[src/rtl/mpmc11_pkg.sv]
// Shared types and command codes for the mpmc11 memory controller channel logic.
package mpmc11_pkg;

  typedef enum logic [2:0] {
    WSEQ_IDLE  = 3'd0,
    WSEQ_WDATA = 3'd1,
    WSEQ_WCMD  = 3'd2,
    WSEQ_RCMD  = 3'd3,
    WSEQ_DONE  = 3'd4
  } mpmc11_wseq_state_t;

  localparam logic [2:0] MPMC11_CMD_WRITE = 3'b000;
  localparam logic [2:0] MPMC11_CMD_READ  = 3'b001;

endpackage

[src/rtl/mpmc11_wdf_sequencer.sv]
// Turns one command descriptor into per-beat app_en commands and, for writes,
// pushes each data beat into the write-data FIFO just ahead of its command.
//
// Handshakes: a transfer happens on a rising edge where valid and ready are both
// high (req_valid/req_ready, wdat_valid/wdat_ready, app_en/app_rdy,
// app_wdf_wren/app_wdf_rdy); the offering side holds its payload until then.
module mpmc11_wdf_sequencer
  import mpmc11_pkg::*;
#(
  parameter int DATA_WIDTH = 128,
  parameter int ADDR_WIDTH = 29,
  parameter int ADDR_STEP  = 8
) (
  input  logic                    clk,
  input  logic                    rst,
  input  logic                    req_valid,
  output logic                    req_ready,
  input  logic                    req_we,
  input  logic [ADDR_WIDTH-1:0]   req_addr,
  input  logic [5:0]              req_len,
  input  logic                    wdat_valid,
  output logic                    wdat_ready,
  input  logic [DATA_WIDTH-1:0]   wdat,
  input  logic [DATA_WIDTH/8-1:0] wmask,
  output logic                    app_en,
  output logic [2:0]              app_cmd,
  output logic [ADDR_WIDTH-1:0]   app_addr,
  input  logic                    app_rdy,
  output logic                    app_wdf_wren,
  output logic                    app_wdf_end,
  output logic [DATA_WIDTH-1:0]   app_wdf_data,
  output logic [DATA_WIDTH/8-1:0] app_wdf_mask,
  input  logic                    app_wdf_rdy,
  output logic                    busy,
  output logic                    done,
  output mpmc11_wseq_state_t      dbg_state
);

  localparam logic [ADDR_WIDTH-1:0] ADDR_INC = ADDR_WIDTH'(ADDR_STEP);

  mpmc11_wseq_state_t    state, state_nx;
  logic [ADDR_WIDTH-1:0] addr_r;
  logic [5:0]            beat_cnt;
  logic [5:0]            len_r;
  logic                  cmd_phase;
  logic                  last_beat;

  assign cmd_phase = (state == WSEQ_WCMD) || (state == WSEQ_RCMD);
  // Compared before the increment, so len_r = 63 completes without beat_cnt overflowing.
  assign last_beat = (beat_cnt == len_r);

  always_ff @(posedge clk or posedge rst) begin
    if (rst) state <= WSEQ_IDLE;
    else     state <= state_nx;
  end

  always_ff @(posedge clk or posedge rst) begin
    if (rst) begin
      addr_r   <= '0;
      beat_cnt <= '0;
      len_r    <= '0;
    end else if (state == WSEQ_IDLE && req_valid) begin
      addr_r   <= req_addr;
      len_r    <= req_len;
      beat_cnt <= '0;
    end else if (cmd_phase && app_rdy) begin
      addr_r   <= addr_r + ADDR_INC;
      beat_cnt <= beat_cnt + 6'd1;
    end
  end

  always_comb begin
    state_nx = state;
    unique case (state)
      WSEQ_IDLE:  if (req_valid) state_nx = req_we ? WSEQ_WDATA : WSEQ_RCMD;
      WSEQ_WDATA: if (wdat_valid && app_wdf_rdy) state_nx = WSEQ_WCMD;
      WSEQ_WCMD:  if (app_rdy) state_nx = last_beat ? WSEQ_DONE : WSEQ_WDATA;
      WSEQ_RCMD:  if (app_rdy && last_beat) state_nx = WSEQ_DONE;
      WSEQ_DONE:  state_nx = WSEQ_IDLE;
      default:    state_nx = WSEQ_IDLE;
    endcase
  end

  always_comb begin
    req_ready    = 1'b0;
    wdat_ready   = 1'b0;
    app_en       = 1'b0;
    app_cmd      = 3'b000;
    app_addr     = '0;
    app_wdf_wren = 1'b0;
    done         = 1'b0;
    unique case (state)
      WSEQ_IDLE:  req_ready = 1'b1;
      WSEQ_WDATA: begin
        wdat_ready   = app_wdf_rdy;
        app_wdf_wren = wdat_valid;
      end
      WSEQ_WCMD: begin
        app_en   = 1'b1;
        app_cmd  = MPMC11_CMD_WRITE;
        app_addr = addr_r;
      end
      WSEQ_RCMD: begin
        app_en   = 1'b1;
        app_cmd  = MPMC11_CMD_READ;
        app_addr = addr_r;
      end
      WSEQ_DONE:  done = 1'b1;
      default:    ;
    endcase
  end

  // Each beat is its own BL8 burst, so every strobed beat also ends its burst.
  assign app_wdf_end  = app_wdf_wren;
  assign app_wdf_data = wdat;
  assign app_wdf_mask = wmask;
  assign busy         = (state != WSEQ_IDLE);
  assign dbg_state    = state;

endmodule

[config.mk]
export PLATFORM = ihp-sg13g2
export DESIGN_NAME = mpmc11_wdf_sequencer
export DESIGN_NICKNAME = d
export VERILOG_FILES = /design/src/rtl/mpmc11_pkg.sv /design/src/rtl/mpmc11_wdf_sequencer.sv
export SDC_FILE = /design/constraint.sdc
export NUM_CORES = 1
export LEC_CHECK = 0
export ABC_CLOCK_PERIOD_IN_PS = 1710
export BUFFER_PORTS_ARGS = -buffer_cell sg13g2_buf_2
export CORE_UTILIZATION = 39
export DETAILED_ROUTE_END_ITERATION = 10
export HOLD_SLACK_MARGIN = 0.1
export PLACE_DENSITY = 0.9
export SETUP_SLACK_MARGIN = 0.15
export SYNTH_ARGS = -nofsm -noshare
export SYNTH_HDL_FRONTEND = slang
export SYNTH_SLANG_ARGS = --single-unit
[constraint.sdc]
create_clock -name clk -period 1.71 [get_ports clk]
set_input_delay 0.342 -clock clk [delete_from_list [all_inputs] [get_ports clk]]
set_output_delay 0.342 -clock clk [all_outputs]
set_load 0.02 [all_outputs]
==> results.ini <==
[run_status]
status=complete, no violations

[sta]
final_hold_viol_count=0
fin_crit_sh_pct=86.4
setup_violations=0
finalClockSkew_ps=6.23
drv_fanout=0
rsz0062_at_grt=yes
min_period_ps=1480
holdWs_ps=265
final_max_slew_viol_count=0
relSlewSlack_pct=89.3
setup_tns_ps=0
worst_pin_slew_ps=268
setup_ws_ps=232
fmax_ghz=0.677

[critical_path]
critPathLaunch=dbg_state[1]
max_stage_delay_ps=250
end_kind=primary output
ff2ff_path_depth=5
worstSetupPathType=reg2out
crit_cells=5
crit_family=buffers and inverters
arrival_ps=1140
rr_startpoint=dbg_state[2]
path_max_fanout=8
reg2reg_to=len_r[0]
endpoint=app_addr[9]
crit_buf_inv=3
ff2ff_setup_slack_ps=270
start_kind=flop
cp_cell_sequence=nor2b_2 -> buf_1 -> buf_2 -> and2_1 -> buf_2
crit_path_frequent_cell=buf_2
crit_required_ps=1370
crit_slowest_cell=dfrbpq_1

[global_routing]
grt_overflow=0
grtUsagemetal4_pct=1.42
grt_pass1_wl_mm=19.3
grt.total_usage_pct=7.10
first_global_vias=2781
antenna_found_initial=0
grtUsagemetal3_pct=11.2
grt_use_metal2_pct=16.5
grt_max_degree=9
grt_busiest_layer=Metal2

[synthesis]
synth_area_per_cell_sq_um=13.1
synthTopCellsByArea=dfrbpq_1, buf_1, and2_1
synthesis.instances=438
synth_cell_types=32
seq_area_frac_synth_pct=37.5
ys.flop_type=dfrbpq_1
syn_area_sq_um=5740
synth_warnings=1
synth_top_area_share_pct=37.5
synth_largest_area_cell=dfrbpq_1
ys_ff_latch=44

[cts]
insertion_delay_ps=230
clock_sinks=44
clk_pin_slew_worst_paths_ps=50
cts_buffer_depth=2
cts_made_buffers=9
htree_num_levels=3
cts_root_buffer=buf_4
cts_tree=built

[final_layout]
final_common_cell=buf_2
fillerInstances=908
syn_to_final_growth_pct=-1.96
num_antenna_cells=0
mostFrequentLayoutCells=buf_2, dfrbpq_1, and2_1, nand2_1, buf_1
nets=583
final_area_sq_um=5630
layout-drive-gt1-share_pct=25.1

[min_path]
holdPathStages=3
hp-class=in2reg

[floorplanning]
fp.dieW_um=156
row_count=31
core_sq_um=14200
tap_cells=0
dieArea_sq_um=24400
pin_count=372
start_util_pct=40.5
die_h_um=156

[run]
cap_violations=0

[power_and_ir_drop]
p_leak_nw=560
ir_drop_mv=15.3
power_density_nw_per_um2=768
total_power_mw=4.32

[placed_design]
hpwl_mm=10.7
pre_cts_ws_ps=298
gp_congestion=0.521
numPortBuffers=81
placed_area_sq_um=5460

[route]
routedWlPerCell_um=32.8
drtIter0Drc=170
vias=2643
antenna_left=0
viasPerCell=6.62
finalWirelength_mm=13.1
drc=0
first_pass_iters=4

==> flip-flops by register name (all words and copies together) (netlist names) <==
signal     cells
addr_r        29
beat_cnt       6
dbg_state      3
len_r          6
==> report_power, final <==
group	switching [mW]	total [mW]	internal (mW)
logic	0.832	1.56	0.729
clock network	0.231	0.432	0.200
registers	0.316	2.33	2.01
==> tightest hold or removal path: stages <==
cell	delay, ps
buf_2	60
nand2_1	30
o21ai_1	40
==> final cells by class <==
cell class                 count  area [sq um]  area share [%]
inverter                       5          27.2           0.483
clock inverter                 4          21.8           0.387
sequential                    44          2160            38.3
timing repair buffer         110           954            17.0
multi-input combinational    225          2330            41.3
clock buffer                   9           131            2.32
tie                            2          14.5           0.258
==> cells in the mapped netlist (2+ instances only) <==
cell,count
buf_2,6
nor3_1,5
nand4_1,9
buf_8,2
dfrbpq_1,44
a21oi_1,6
xor2_1,14
nand3_1,21
and4_1,3
nor4_2,2
a22oi_1,7
nand3b_1,4
and3_1,2
a21o_1,8
nand2b_1,3
or3_1,2
buf_1,155
nand2_1,35
xnor2_1,8
and2_1,42
mux2_1,10
o21ai_1,19
a221oi_1,3
nor2_1,12
inv_1,5
or2_1,2
nor2b_1,4
==> kinds of logic (layout without fill, tap and decap cells) <==
kind of cell	count (synthesis)	in the layout	synth area share, %
other	1	2	0.126
xor gates and xnor gates	22	22	5.56
AOI/OAI and AO/OA	43	43	7.80
DFF	44	44	37.5
muxes	10	10	3.16
and+or+nand+nor	150	150	24.0
buffers and inverters	168	128	21.8
==> what timing repair did <==
item / in CTS / in global routing
hold endpoints to repair: 0 / 0
endpoints found under the setup margin: 8 / 17
pin swaps: 0 / 1
resized for setup: 0 / 2
gates cloned: 0 / 0
setup buffers: 1 / 0
hold buffers: 0 / 0
==> stage by stage <==
stage / utilization [%] / instances
after CTS: 39.7 / 399
final: 39.7 / 399
after detailed placement: 38.6 / 385
after floorplan: - / 439
after global placement: 38.6 / 385
after global routing: 39.7 / 399
==> worst min-delay path by stage <==
| stage | slack (ps) | startpoint | to |
|---|---|---|---|
| after floorplan | 300 | addr_r[2] | addr_r[2] |
| after global placement | 310 | addr_r[0] | addr_r[0] |
| after detailed placement | 320 | addr_r[1] | addr_r[1] |
| after CTS | 260 | req_addr[8] | addr_r[8] |
| after global routing | 250 | req_addr[3] | addr_r[3] |
| final | 270 | req_addr[10] | addr_r[10] |
==> layer usage <==
metal / vias up / wire length [um]
Metal1: 1244 / -
Metal2: 1262 / 6430
Metal3: 137 / 5970
Metal4: 0 / 690
Metal5: - / 0
No activity file was read; power rests on OpenSTA's default activity.
